**src/rtl/drone_cam_arbiter.sv**
```systemverilog
// Arbiter for the shared camera/image-scan unit: fixed priority for manual control,
// round-robin between thermal search and self-test, with a BUSY watchdog timer.
module drone_cam_arbiter #(
  parameter int unsigned TIMEOUT = 16
) (
  input  logic       clk,
  input  logic       reset,
  input  logic [2:0] req,
  input  logic       done,
  output logic [2:0] grant,
  output logic       cam_start,
  output logic       timeout_err,
  output logic [3:0] err_count,
  output logic [1:0] state_out
);

  localparam logic [1:0] StIdle    = 2'b00;
  localparam logic [1:0] StGrant   = 2'b01;
  localparam logic [1:0] StBusy    = 2'b10;
  localparam logic [1:0] StRelease = 2'b11;

  localparam logic [7:0] TimerLast = 8'(TIMEOUT - 1);

  logic [1:0] state_q, state_d;
  logic [2:0] grant_q, grant_d;
  logic       cam_start_q, cam_start_d;
  logic       timeout_err_q, timeout_err_d;
  logic [3:0] err_count_q, err_count_d;
  logic [7:0] timer_q, timer_d;
  logic       rr_q, rr_d;
  logic [2:0] winner;

  // Manual control always wins; rr only breaks the thermal/self-test tie.
  always_comb begin
    winner = 3'b000;
    if (req[0]) begin
      winner = 3'b001;
    end else if (req[1] && req[2]) begin
      winner = rr_q ? 3'b100 : 3'b010;
    end else if (req[1]) begin
      winner = 3'b010;
    end else if (req[2]) begin
      winner = 3'b100;
    end
  end

  always_comb begin
    state_d       = state_q;
    grant_d       = grant_q;
    cam_start_d   = 1'b0;
    timeout_err_d = 1'b0;
    err_count_d   = err_count_q;
    timer_d       = timer_q;
    rr_d          = rr_q;

    case (state_q)
      StIdle: begin
        grant_d = 3'b000;
        timer_d = 8'd0;
        if (req != 3'b000) begin
          state_d     = StGrant;
          grant_d     = winner;
          cam_start_d = 1'b1;
          if (winner[1]) begin
            rr_d = 1'b1;
          end else if (winner[2]) begin
            rr_d = 1'b0;
          end
        end
      end
      StGrant: begin
        timer_d = 8'd0;
        state_d = StBusy;
      end
      StBusy: begin
        timer_d = timer_q + 8'd1;
        // done takes precedence over an expiring watchdog on the same cycle.
        if (done) begin
          state_d = StRelease;
          grant_d = 3'b000;
        end else if (timer_q == TimerLast) begin
          state_d       = StRelease;
          grant_d       = 3'b000;
          timeout_err_d = 1'b1;
          if (err_count_q != 4'hF) begin
            err_count_d = err_count_q + 4'd1;
          end
        end
      end
      StRelease: begin
        grant_d = 3'b000;
        state_d = StIdle;
      end
      default: begin
        grant_d = 3'b000;
        state_d = StIdle;
      end
    endcase
  end

  always_ff @(posedge clk) begin
    if (reset) begin
      state_q       <= StIdle;
      grant_q       <= 3'b000;
      cam_start_q   <= 1'b0;
      timeout_err_q <= 1'b0;
      err_count_q   <= 4'd0;
      timer_q       <= 8'd0;
      rr_q          <= 1'b0;
    end else begin
      state_q       <= state_d;
      grant_q       <= grant_d;
      cam_start_q   <= cam_start_d;
      timeout_err_q <= timeout_err_d;
      err_count_q   <= err_count_d;
      timer_q       <= timer_d;
      rr_q          <= rr_d;
    end
  end

  assign grant       = grant_q;
  assign cam_start   = cam_start_q;
  assign timeout_err = timeout_err_q;
  assign err_count   = err_count_q;
  assign state_out   = state_q;

  a_grant_onehot0: assert property (@(posedge clk) $onehot0(grant_q));
  a_start_in_grant: assert property (@(posedge clk) cam_start_q |-> (state_q == StGrant));

endmodule

```
**config.mk**
```make
export PLATFORM = asap7
export DESIGN_NAME = drone_cam_arbiter
export DESIGN_NICKNAME = d
export VERILOG_FILES = /design/src/rtl/drone_cam_arbiter.sv
export SDC_FILE = /design/constraint.sdc
export NUM_CORES = 1
export LEC_CHECK = 0
export CAP_MARGIN = 5
export CORE_MARGIN = 3
export CORE_UTILIZATION = 30
export CORNER = BC
export CTS_CLUSTER_SIZE = 40
export DETAILED_ROUTE_END_ITERATION = 10
export DONT_BUFFER_PORTS = 1
export GPL_ROUTABILITY_DRIVEN = 0
export GPL_TIMING_DRIVEN = 0
export PLACE_DENSITY = 0.55
export SYNTH_ARGS = -nofsm -noshare
export SYNTH_HDL_FRONTEND = slang
export SYNTH_SLANG_ARGS = --single-unit
```
**constraint.sdc**
```tcl
# times in ps, capacitances in fF
create_clock -name clk -period 235 [get_ports clk]
set_clock_uncertainty 5 [all_clocks]
set_input_delay 47 -clock clk [delete_from_list [all_inputs] [get_ports clk]]
set_output_delay 47 -clock clk [all_outputs]
set_load 5 [all_outputs]
```
# == Word-level counts from Yosys, hierarchy flattened ==
# Cells that the tools add are included.
# totals
word_cells,50
in_bits,6
output_inout_bits,11
register_bits,20
# op_classes
n_mux,18
eq_ne,7
n_bitwise,3
reduce_logical,13
addsub,2
# ops
cell,n
$mux W3,8
$pmux W8 S2,1
$pmux W3 S3,1
$add A8 B1 Y8 const B,1
$eq A8 B4 Y1 const B,1
$pmux W2 S4,1
$mux W2,3
$reduce_bool A3 Y1,2
$add A4 B1 Y4 const B,1
$eq A2 B2 Y1 const B,2
$mux W1,4
$ne A4 B4 Y1 const B,1
$reduce_and A2 Y1,2
$reduce_and A4 Y1,1
$reduce_bool A2 Y1,2
$reduce_or A2 Y1,2
$ne A3 B3 Y1 const B,1
$not A1 Y1,3
$reduce_and A3 Y1,1
$reduce_or A3 Y1,1
$eq A2 B1 Y1 const B,1
$logic_not A2 Y1,1
$ne A2 B2 Y1 const B,1
$logic_and A1 B1 Y1,1

# == Logic depth before layout (Yosys ltp) ==
# Gate-level depths: netlist of run 1.
# depth
depth_word,6
ltp_mapped,5
mapped_depth_nobuf,4

# == Worst setup path before layout of run 1 ==
# No wires, ideal clock.
# synth_timing
kind,register to register
startpoint,register timer_q[0]
endpoint,register timer_q[7]
synth_period_minus_slack_ps,179.7
slack_ps,55.3
n_path_buf,0
setup_time_ps,15.1
required_time_ps,214.9
arrival_time_ps,159.6
stages_incl_launch_ff,5
path_cell_list,DFFHQNx1 -> OR4x2 -> OR5x1 -> XOR2x2 -> AND2x2
# synth_between
elab_chain_cells,2
# synth_lines
element,line,source
start: declaration,29,"logic [7:0] timer_q, timer_d;"
start signal: assignment,116,timer_q <= timer_d;
$add A8 B1 Y8,76,timer_d = timer_q + 8'd1;
$pmux W8 S2,56,case (state_q)
# No other way between the ends.
# A chain may end at the register's enable or synchronous reset.

# == Worst setup path in the final report of run 1 ==
# Same ends and word-level chain as after synthesis.

==> results of run 1 <==
cell families after synthesis:
family                 Yosys count
AND/OR/NAND/NOR                 38
buffers and inverters           19
XOR/XNOR                         4
flip-flops                      20
AO/OA/AOI/OAI                   22
layer usage:
| layer | GRT usage [%] | vias up | wire (µm) | part of all wire (%) |
|---|---|---|---|---|
| M3 | 3.166 | 44 | 108 | 41 |
| M4 | 1.449 | 12 | 29 | 11 |
| M2 | 4.015 | 463 | 110 | 42 |
| M6 | 0 | 0 | 0 | 0 |
| M5 | 1.057 | 0 | 16 | 6.1 |
| M1 | - | 362 | - | - |
| M7 | 0 | - | 0 | 0 |
sequential cells by signal, summed over array words and instances (netlist names):
signal and count:
state_out 2, timeout_err 1, rr_q 1, cam_start 1, timer_q 8, grant 3
err_count 4
final cells by class:
cell class	instances	area share [%]
tap	48	8.972
inverter	16	4.579
multi-input combinational	64	45.05
sequential	20	37.38
clock buffer	4	2.150
buffer	3	1.869
critical path, stage by stage (launching register included):
cell      delay [ps]
DFFHQNx1          51
OR4x2             41
OR5x1             39
XOR2x2            27
AND2x2            14
cell usage in the layout, fill, tap and decap left out, types with 3 or more instances in the layout:
cell type	instances
DFFHQNx1	20
INVx1	15
OA21x2	7
AND2x2	6
BUFx2	5
NOR2x1	5
NAND2x1	5
AND4x1	5
AND3x1	5
AO21x1	4
OR4x2	3
XOR2x2	3
AOI211x1	3
OR3x1	3
OAI21x1	3
worst paths after layout:
kind / startpoint / endpoint / slack [ps] / cells past startpoint
worst min-delay path: req[2] / rr_q / 14 / 2
worst max register to register: timer_q[0] / timer_q[7] / 50 / 4
worst max-delay path: timer_q[0] / timer_q[7] / 50 / 4
worst min register to register: grant[1] / grant[1] / 38 / 1
power groups by stage:
stage / combinational (µW) / sequential, µW / clock, µW
finish: 48.4 / 138 / 68.5
global route: 51.1 / 138 / 73.8
CTS: 49.3 / 138 / 70.1
detailed placement: 49.1 / 143 / 0
global placement: 48.9 / 143 / 0
floorplan: 45.2 / 143 / 0
metrics by stage:
step	util, %	std cells	instance area (µm²)
floorplan	-	103	13.87
global placement	34.90	151	15.27
detailed placement	34.90	151	15.27
CTS	35.67	155	15.60
global route	35.67	155	15.60
finish	35.67	155	15.60
==> metrics.md, run 1 <==
| Metric | Value |
|---|---|
| Adder-Cell Fraction of Synth Area | `0%` |
| Post-synth ARST share | `0%` |
| Core area | `43.74 µm²` |
| Final hold vios | `0` |
| Setup tns final | `0 ps` |
| Post-Route WL | `263 µm` |
| Clock tree sinks | `20` |
| Area fraction in compound gates after synthesis | `between 10% and 20%` |
| Relative slew slack | `84.24%` |
| Detail-routed net length per standard cell | `approximately 1.7 µm` |
| Simple-gate area share of the yosys netlist | `about a quarter` |
| RSZ-0062 raised after global routing | `no` |
| Multi-input logic area | `between 7 and 8 µm²` |
| Switch share | `around 29%` |
| Synth top cells by count | `DFFHQNx1, INVx1, OA21x2` |
| Area Overhead vs Synth | `12.51%` |
| Minimum clock period | `about 180 ps` |
| Pleak | `slightly below 0.009 µW` |
| Seq pwr share | `54.1%` |
| DRC | `0` |
| Width of the chip | `about 13 µm` |
| Die height | `roughly 13 µm` |
| FF/Latch Area | `5.832 µm²` |
| Post-synthesis sequential area ratio | `approximately 42%` |
| # resized after CTS | `0` |
| Gr usage total | `under 10%` |
| Outcome | `complete, no violations` |
| H-tree levels | `1` |
| Share of cells above drive strength 1 | `between 20% and 30%` |
| Worst-path fanout max | `5` |
| Clock-pin slew on the worst setup and hold paths | `between 20 and 30 ps` |
| DR iter-0 viols | `25` |
| Pwr dens | `between 15,000 and 20,000 nW/µm²` |
| Slew @ Worst Pin | `around 50 ps` |
| Syn_area_per_cell | `~0.13 µm²` |
| DR vias/cell | `5.684` |
| Hold/Removal Path Class | `in -> reg` |
| Crit. End Element | `flop` |
| Setup WS post-layout | `between 50 and 60 ps` |
| Num CTS Buffers | `3` |
| Fmax | `5.413 GHz` |
| Io pins | `17` |
| Largest family of logic cells by synthesized area | `simple AND/OR/NAND/NOR gates` |
| Max Buffers Root-to-Sink | `2` |
| Cell Rows | `24` |
| Port bufs | `0` |
| Hold_buf cts | `0` |
| First drt pass iteration count | `4` |
| Largest net degree at the start of global routing | `12` |
| Psw | `73.53 µW` |
| Vias | `roughly 900` |
| Share of the synthesized area in the top cell type | `42.06%` |
| Startpoint Class | `flop` |
| Pwr Total | `254.7 µW` |
| Area of the mapped netlist | `around 14 µm²` |
| Synth cell types | `27` |
| Setup violators final | `0` |
| Required time of the worst setup path | `around 260 ps` |
| Die ar. | `~160 µm²` |
| Vias in the first global route | `a little under 800` |
| Critical path arrival | `a little over 200 ps` |
| Leading post-synthesis cells by cell area | `DFFHQNx1, OA21x2, INVx1, AND2x2, AOI211x1` |
| Syn_nets | `around 110` |
| Initial core utilization | `about a third` |
| Final worst path period share | `between 70% and 80%` |
| Worst slack, placed | `between 50 and 60 ps` |
| Gate power share | `between 10% and 20%` |
| Instance count of the mapped netlist | `around 100` |
| Max-slew violations | `0` |
| First-pass GRT wire length | `~400 µm` |
| Clock Power Share | `26.9%` |
| ANT nets after route | `0` |
| CTS root buf | `BUFx2` |
| Final HPWL DP | `approximately 210 µm` |
| Maximum vdd drop | `roughly 3.2 mV` |
| Top FF cell, synth | `DFFHQNx1` |
| Critical path type | `reg -> reg` |
| Fill count | `218` |
| XOR/XNOR share of the synthesized area | `4.627%` |
| Worst-skew pair later-pin latency | `between 30 and 40 ps` |
| Cell with the most instances after synthesis | `DFFHQNx1` |
| Total gr overflow | `0` |
| Max cap viols | `0` |
| Yosys warnings | `1` |
| Synth Register Bits | `20` |
| Min Hold Slack | `roughly 14 ps` |
| Most area-hungry cell type in the Yosys netlist | `DFFHQNx1` |
| Postcts setup bufs | `0` |
| Nets@finish | `114` |
| Ant diodes | `0` |
| Int Power | `about 180 µW` |
| TritonCTS clock tree | `done` |
Note: power is estimated with default switching activity, not from simulation.
==> run 2: changes to the inputs <==
--- a/config.mk
+++ b/config.mk
@@ -5,6 +5,7 @@
 export SDC_FILE = /design/constraint.sdc
 export NUM_CORES = 1
 export LEC_CHECK = 0
+export ABC_AREA = 1
 export CAP_MARGIN = 5
 export CORE_MARGIN = 3
 export CORE_UTILIZATION = 30
==> constraint.sdc (replaced) <==
# times in ps, capacitances in fF
create_clock -name clk -period 178 [get_ports clk]
set_clock_uncertainty 5 [all_clocks]
set_input_delay 35.6 -clock clk [delete_from_list [all_inputs] [get_ports clk]]
set_output_delay 35.6 -clock clk [all_outputs]
set_load 5 [all_outputs]
==> run 2 against run 1 <==
Effect of this change:
- setup slack got worse by 40 ps
- power rose by 28%
- hold slack worse by 10 ps
- via count is 6.8% higher
- maximum frequency grew 10%
- synthesized cell count increased by 20%
- global-route usage hardly changed
- die area is 8.6% higher
- first-iteration DRC count decreased by 92%
- design area rose by 16%
- register-to-register slack lost 40 ps
- critical path type unchanged
==> metrics.md, run 2 <==
| Metric | Value |
|---|---|
| Die height | `13.33 µm` |
| Area of the mapped netlist | `16.14 µm²` |
| Relative slew slack | `roughly four fifths` |
| Share of cells above drive strength 1 | `between 10% and 20%` |
| Final worst path period share | `between 90% and 100%` |
| Width of the chip | `roughly 13 µm` |
| Worst Hold Launch | `req[0]` |
| Max-slew violations | `0` |
| Final HPWL DP | `approximately 240 µm` |
| Clock tree sinks | `20` |
| ANT nets after route | `0` |
| Min Hold Slack | `3.489 ps` |
| Fill count | `roughly 260` |
| Pleak | `approximately 0.01 µW` |
| Leading post-synthesis cells by cell area | `DFFHQNx1, AOI21x1, NAND3x1, OAI21x1, NAND2x1` |
| Top reg by flops | `timer_q` |
| Clock-pin slew on the worst setup and hold paths | `roughly 26 ps` |
| Vias in the first global route | `944` |
| Int Power | `~230 µW` |
| Max cap viols | `0` |
| Post-synthesis sequential area ratio | `a little over a third` |
| Commonest non-fill, non-tap cell in the layout | `INVx1` |
| Most area-hungry cell type in the Yosys netlist | `DFFHQNx1` |
| Worst-skew pair later-pin latency | `around 34 ps` |
| Max FFs per register | `8` |
| Io pins | `17` |
| DR iter-0 viols | `2` |
| Clock Power Share | `~28%` |
| RSZ-0062 raised after global routing | `no` |
| Worst-path fanout max | `4` |
| Pwr dens | `between 15,000 and 20,000 nW/µm²` |
| Share of the synthesized area in the top cell type | `~36%` |
| Total gr overflow | `0` |
| Crit. End Element | `flop` |
| Design Area, Final | `about 18 µm²` |
| First-pass GRT wire length | `449 µm` |
| Hold_buf cts | `2` |
| Postcts setup bufs | `0` |
| Fin util | `~35%` |
| Ant diodes | `0` |
| Placed Cells | `approximately 180` |
| Fmax | `slightly below 6 GHz` |
| Syn_area_per_cell | `0.1302 µm²` |
| Synth cell types | `22` |
| H-tree levels | `1` |
| Worst hold stages | `2` |
| Non-filler cells, final | `roughly 180` |
| Nets@finish | `between 100 and 150` |
| Outcome | `complete, no violations` |
| TritonCTS clock tree | `done` |
| Gate power share | `approximately 16%` |
| Reg-to-reg slack, setup | `about 10 ps` |
| Syn_nets | `130` |
| Commonest cells after routing, fill and taps aside | `INVx1, DFFHQNx1, OAI21x1, NAND2x1, AOI21x1` |
| DR vias/cell | `around 5.2` |
| Maximum vdd drop | `~4.2 mV` |
| Cell Rows | `26` |
| Detail-routed net length per standard cell | `roughly 1.5 µm` |
| Synth Register Bits | `20` |
| Crit-path slowest cell | `DFFHQNx1` |
| Critical R2R Capture | `err_count[0]` |
| Largest net degree at the start of global routing | `12` |
| Instance count of the mapped netlist | `roughly 120` |
| Area Overhead vs Synth | `12.38%` |
| Yosys warnings | `1` |
| Max Buffers Root-to-Sink | `2` |
| Switch share | `between 20% and 30%` |
| Post-Route WL | `about 280 µm` |
| Setup tns final | `0 ps` |
| CTS root buf | `BUFx2` |
| Crit-path cells | `INVx4 -> NAND2x1 -> NOR2x1 -> NAND3x1 -> OAI21x1 -> AOI21x1` |
| Placed cell area | `between 15 and 20 µm²` |
| Hold endpoint | `grant[2]` |
| First drt pass iteration count | `2` |
| Post-synth ARST share | `0%` |
| Slew @ Worst Pin | `a little under 60 ps` |
| Seq pwr share | `about 56%` |
| Cell with the most instances after synthesis | `INVx1` |
| Required time of the worst setup path | `between 150 and 200 ps` |
| DRC | `0` |
| CP peak stage delay | `~57 ps` |
| Critical path type | `reg -> reg` |
| Top FF cell, synth | `DFFHQNx1` |
| Final hold vios | `0` |
| Initial core utilization | `31.54%` |
| Port bufs | `0` |
| Gr usage total | `1.999%` |
| Minimum clock period | `167.8 ps` |
| Depth of the worst register-to-register path | `6` |
| # resized after CTS | `0` |
| Synth top cells by count | `INVx1, DFFHQNx1, AOI21x1, NAND2x1, OAI21x1` |
| Startpoint Class | `flop` |
| Setup violators final | `0` |
| Worst r2r src | `state_out[1]` |
| Die ar. | `177.8 µm²` |
| Core area | `~51 µm²` |
| Num CTS Buffers | `3` |
| Critical path arrival | `between 150 and 200 ps` |
| Hold/Removal Path Class | `in -> reg` |
| Psw | `95.71 µW` |
| Vias | `roughly 940` |
[run 2: cell count changes after synthesis, sizes merged, moves of 6 or more]
cell and delta:
NOR2 +8, NAND3 +8, OAI21 +8, OA21 -6, NAND2 +7, AOI21 +10, INV +10
[run 2: worst max-delay path by stage]
stage	startpoint	endpoint	slack (ps)
after floorplan	timer_q[0]	err_count[0]	23
after detailed placement	state_out[1]	err_count[0]	15
after global placement	state_out[1]	err_count[0]	15
after CTS	state_out[1]	err_count[0]	10
after global routing	state_out[1]	err_count[2]	5
final	state_out[1]	err_count[0]	10
[run 2: routing by layer]
layer	wire length, µm	part of all wire [%]	GRT usage, %
M2	103	37	3.630
M3	132	47	3.885
M4	37	13	1.884
M5	9	3.2	0.3828
M6	0	0	0
M7	0	0	0
[run 2: cell families (layout without fill, tap and decap cells)]
kind of cell | Yosys count | count (layout) | synth area share, %
AOI/OAI and AO/OA | 24 | 24 | 17.07
xor gates and xnor gates | 2 | 2 | 1.987
buffers and inverters | 28 | 34 | 10.57
DFF | 20 | 20 | 36.13
and+or+nand+nor | 50 | 50 | 34.24
[run 2: final cells by class]
cell class / count / area, µm² / share of cell area [%]
tap: 52 / 1.516 / 8.360
buffer: 2 / 0.3353 / 1.849
clock buffer: 4 / 0.3353 / 1.849
timing repair buffer: 2 / 0.1458 / 0.8039
inverter: 26 / 1.371 / 7.556
multi-input combinational: 76 / 8.602 / 47.43
sequential: 20 / 5.832 / 32.15
[run 2: power groups by stage]
stage / clock network [µW] / registers [µW] / logic, µW
2_1_floorplan: 0 / 188 / 48.0
3_5_place_dp: 0 / 188 / 52.5
3_3_place_gp: 0 / 188 / 52.1
6_report: 91.2 / 181 / 52.6
5_1_grt: 97.1 / 182 / 55.3
4_1_cts: 93.0 / 181 / 53.7
[run 2: per-stage QoR]
stage,worst slack (ps),power [µW]
after floorplan,23.46,235.6
after global placement,14.82,240.0
after detailed placement,14.64,240.5
after CTS,9.958,328.0
after global routing,4.592,334.0
final,10.22,325.0
[run 2: worst max-delay path, delay by kind of cell, from the launching register on]
kind / cells / cell delay (ps)
AND/OR/NAND/NOR: 3 / 56
flip-flops: 1 / 57
AO/OA/AOI/OAI: 2 / 21
buffers and inverters: 1 / 16
==> run 3: changes to the inputs <==
--- a/config.mk
+++ b/config.mk
@@ -15,6 +15,7 @@
 export DONT_BUFFER_PORTS = 1
 export GPL_ROUTABILITY_DRIVEN = 0
 export GPL_TIMING_DRIVEN = 0
+export MAX_ROUTING_LAYER = M5
 export PLACE_DENSITY = 0.55
 export SYNTH_ARGS = -nofsm -noshare
 export SYNTH_HDL_FRONTEND = slang
==> run 3 against run 2 <==
Effect of this change:
- die area unchanged
- hold slack about the same
- design area unchanged
- register-to-register slack about the same
- core utilization unchanged
==> metrics.md, run 3 (synthesis gave the netlist of run 2 again) <==
| Metric | Value |
|---|---|
| Outcome | `complete, no violations` |
| Crit-path cells | `INVx4 -> NAND2x1 -> NOR2x1 -> NAND3x1 -> OAI21x1 -> AOI21x1` |
| Hold endpoint | `grant[2]` |
| Fill count | `approximately 260` |
| Clock tree sinks | `20` |
| ANT nets after route | `0` |
| Worst Hold Launch | `req[0]` |
| Share of cells above drive strength 1 | `around 19%` |
| Num CTS Buffers | `3` |
| Clock-pin slew on the worst setup and hold paths | `around 26 ps` |
| Slew @ Worst Pin | `a little under 60 ps` |
| First drt pass iteration count | `2` |
| FF/Latch Area | `around 5.8 µm²` |
| Int Power | `roughly 230 µW` |
| Final HPWL DP | `239 µm` |
| Worst r2r src | `state_out[1]` |
| Required time of the worst setup path | `around 200 ps` |
| Pwr Total | `about 330 µW` |
| Clock Power Share | `roughly 28%` |
| Worst-skew pair later-pin latency | `between 30 and 40 ps` |
| Io pins | `17` |
| RSZ-0062 raised after global routing | `no` |
| Vias | `944` |
| Max cap viols | `0` |
| Depth of the worst register-to-register path | `6` |
| Max-slew violations | `0` |
| Final hold vios | `0` |
| Maximum vdd drop | `between 4 and 5 mV` |
| Startpoint Class | `flop` |
| Largest net degree at the start of global routing | `12` |
| Critical path arrival | `~190 ps` |
| Commonest non-fill, non-tap cell in the layout | `INVx1` |
| Initial core utilization | `between 30% and 40%` |
| Die ar. | `around 180 µm²` |
| Area Overhead vs Synth | `12.38%` |
| Ant diodes | `0` |
| Gr usage total | `~2.6%` |
| First-pass GRT wire length | `about 450 µm` |
| Number of cells on the critical path | `6` |
| Hold/Removal Path Class | `in -> reg` |
| Vias in the first global route | `about 930` |
| Fmax | `between 5 and 6 GHz` |
| DR iter-0 viols | `3` |
| DRC | `0` |
| Worst hold stages | `2` |
| Psw | `96.02 µW` |
| Setup tns final | `0 ps` |
| Switch share | `just under 30%` |
| Nets@finish | `between 100 and 150` |
| WL M2 | `between 100 and 150 µm` |
| Crit-path slowest cell | `DFFHQNx1` |
| TritonCTS clock tree | `done` |
| Gate power share | `16.1%` |
| CP peak stage delay | `roughly 57 ps` |
| Pleak | `between 0.009 and 0.01 µW` |
| Worst path bufs/invs | `1` |
| Total gr overflow | `0` |
| Setup violators final | `0` |
| Pwr dens | `about 18,000 nW/µm²` |
| Minimum clock period | `167.1 ps` |
| Port bufs | `0` |
| Seq pwr share | `a little under three fifths` |
| Max FFs per register | `8` |
| Crit. End Element | `flop` |
| Die height | `13.33 µm` |
| Relative slew slack | `approximately 82%` |
| CTS root buf | `BUFx2` |
| Cell Rows | `26` |
| H-tree levels | `1` |
| WL M4 | `~37 µm` |
| CP delay by family, top | `flip-flops` |
| Wire length on M3 | `between 100 and 150 µm` |
| Critical R2R Capture | `err_count[0]` |
| Top reg by flops | `timer_q` |
| Core area | `~51 µm²` |
| Max Buffers Root-to-Sink | `2` |
| Reg-to-reg slack, setup | `roughly 11 ps` |
| Critical path type | `reg -> reg` |
| Post-Route WL | `between 200 and 300 µm` |
| Detail-routed net length per standard cell | `about 1.6 µm` |
| DR vias/cell | `5.187` |
| Multi-input logic area | `approximately 8.6 µm²` |
| Commonest cells after routing, fill and taps aside | `INVx1, DFFHQNx1, OAI21x1, NAND2x1, AOI21x1` |
| Worst-path fanout max | `4` |
| Width of the chip | `~13 µm` |
| Final worst path period share | `93.90%` |
| Postcts setup bufs | `0` |
[run 3: cell counts in the layout (fill, tap and decap cells not counted)]
No cell type changed its count.
[run 3: worst register-to-register path, delay by kind of cell (launching register included)]
family	cells	stage delay, ps
AND/OR/NAND/NOR	3	57
flip-flops	1	57
AO/OA/AOI/OAI	2	22
buffers and inverters	1	16
[run 3: layer usage]
metal / vias to the layer above / GRT usage (%) / part of all wire (%)
M1: 404 / - / -
M2: 493 / 3.764 / 37
M3: 36 / 3.868 / 46
M4: 11 / 1.818 / 13
M5: 0 / 0.3828 / 3.2
M6: 0 / - / 0
M7: - / - / 0
[run 3: area by class of cell]
| class | count | area share [%] |
|---|---|---|
| well taps | 52 | 8.360 |
| multi-input cells | 76 | 47.43 |
| plain buffers | 2 | 1.849 |
| repair buffers | 2 | 0.8039 |
| inverters | 26 | 7.556 |
| clock buffers | 4 | 1.849 |
| flip-flops and latches | 20 | 32.15 |
[run 3: power groups by stage]
stage	Clock (µW)	Sequential (µW)	Combinational, µW
finish	91.6	181	52.5
global route	97.1	182	55.4
CTS	93.0	181	53.7
detailed placement	0	188	52.5
global placement	0	188	52.1
floorplan	0	188	48.0
[run 3: metrics by stage]
| step | std cells | hold slack (ps) | setup WS, ps | instance area, µm² | util (%) |
|---|---|---|---|---|---|
| after CTS | 182 | 3.020 | 9.894 | 18.14 | 35.44 |
| after detailed placement | 176 | 31.49 | 14.59 | 17.66 | 34.50 |
| final | 182 | 3.529 | 10.86 | 18.14 | 35.44 |
| after floorplan | 124 | 30.39 | 23.46 | 16.14 | - |
| after global placement | 176 | 31.17 | 14.76 | 17.66 | 34.50 |
| after global routing | 182 | 3.006 | 4.592 | 18.14 | 35.44 |
[run 3: repair_timing]
action / CTS / global route
hold endpoints to repair: 3 / 0
endpoints found under the setup margin: 0 / 0
gates resized for setup: 0 / 0
hold buffers: 2 / 0
[run 3: worst max-delay path by stage]
| stage | end | start |
|---|---|---|
| floorplan | err_count[0] | timer_q[0] |
| global placement | err_count[0] | state_out[1] |
| detailed placement | err_count[0] | state_out[1] |
| CTS | err_count[0] | state_out[1] |
| global route | err_count[2] | state_out[1] |
| finish | err_count[0] | state_out[1] |
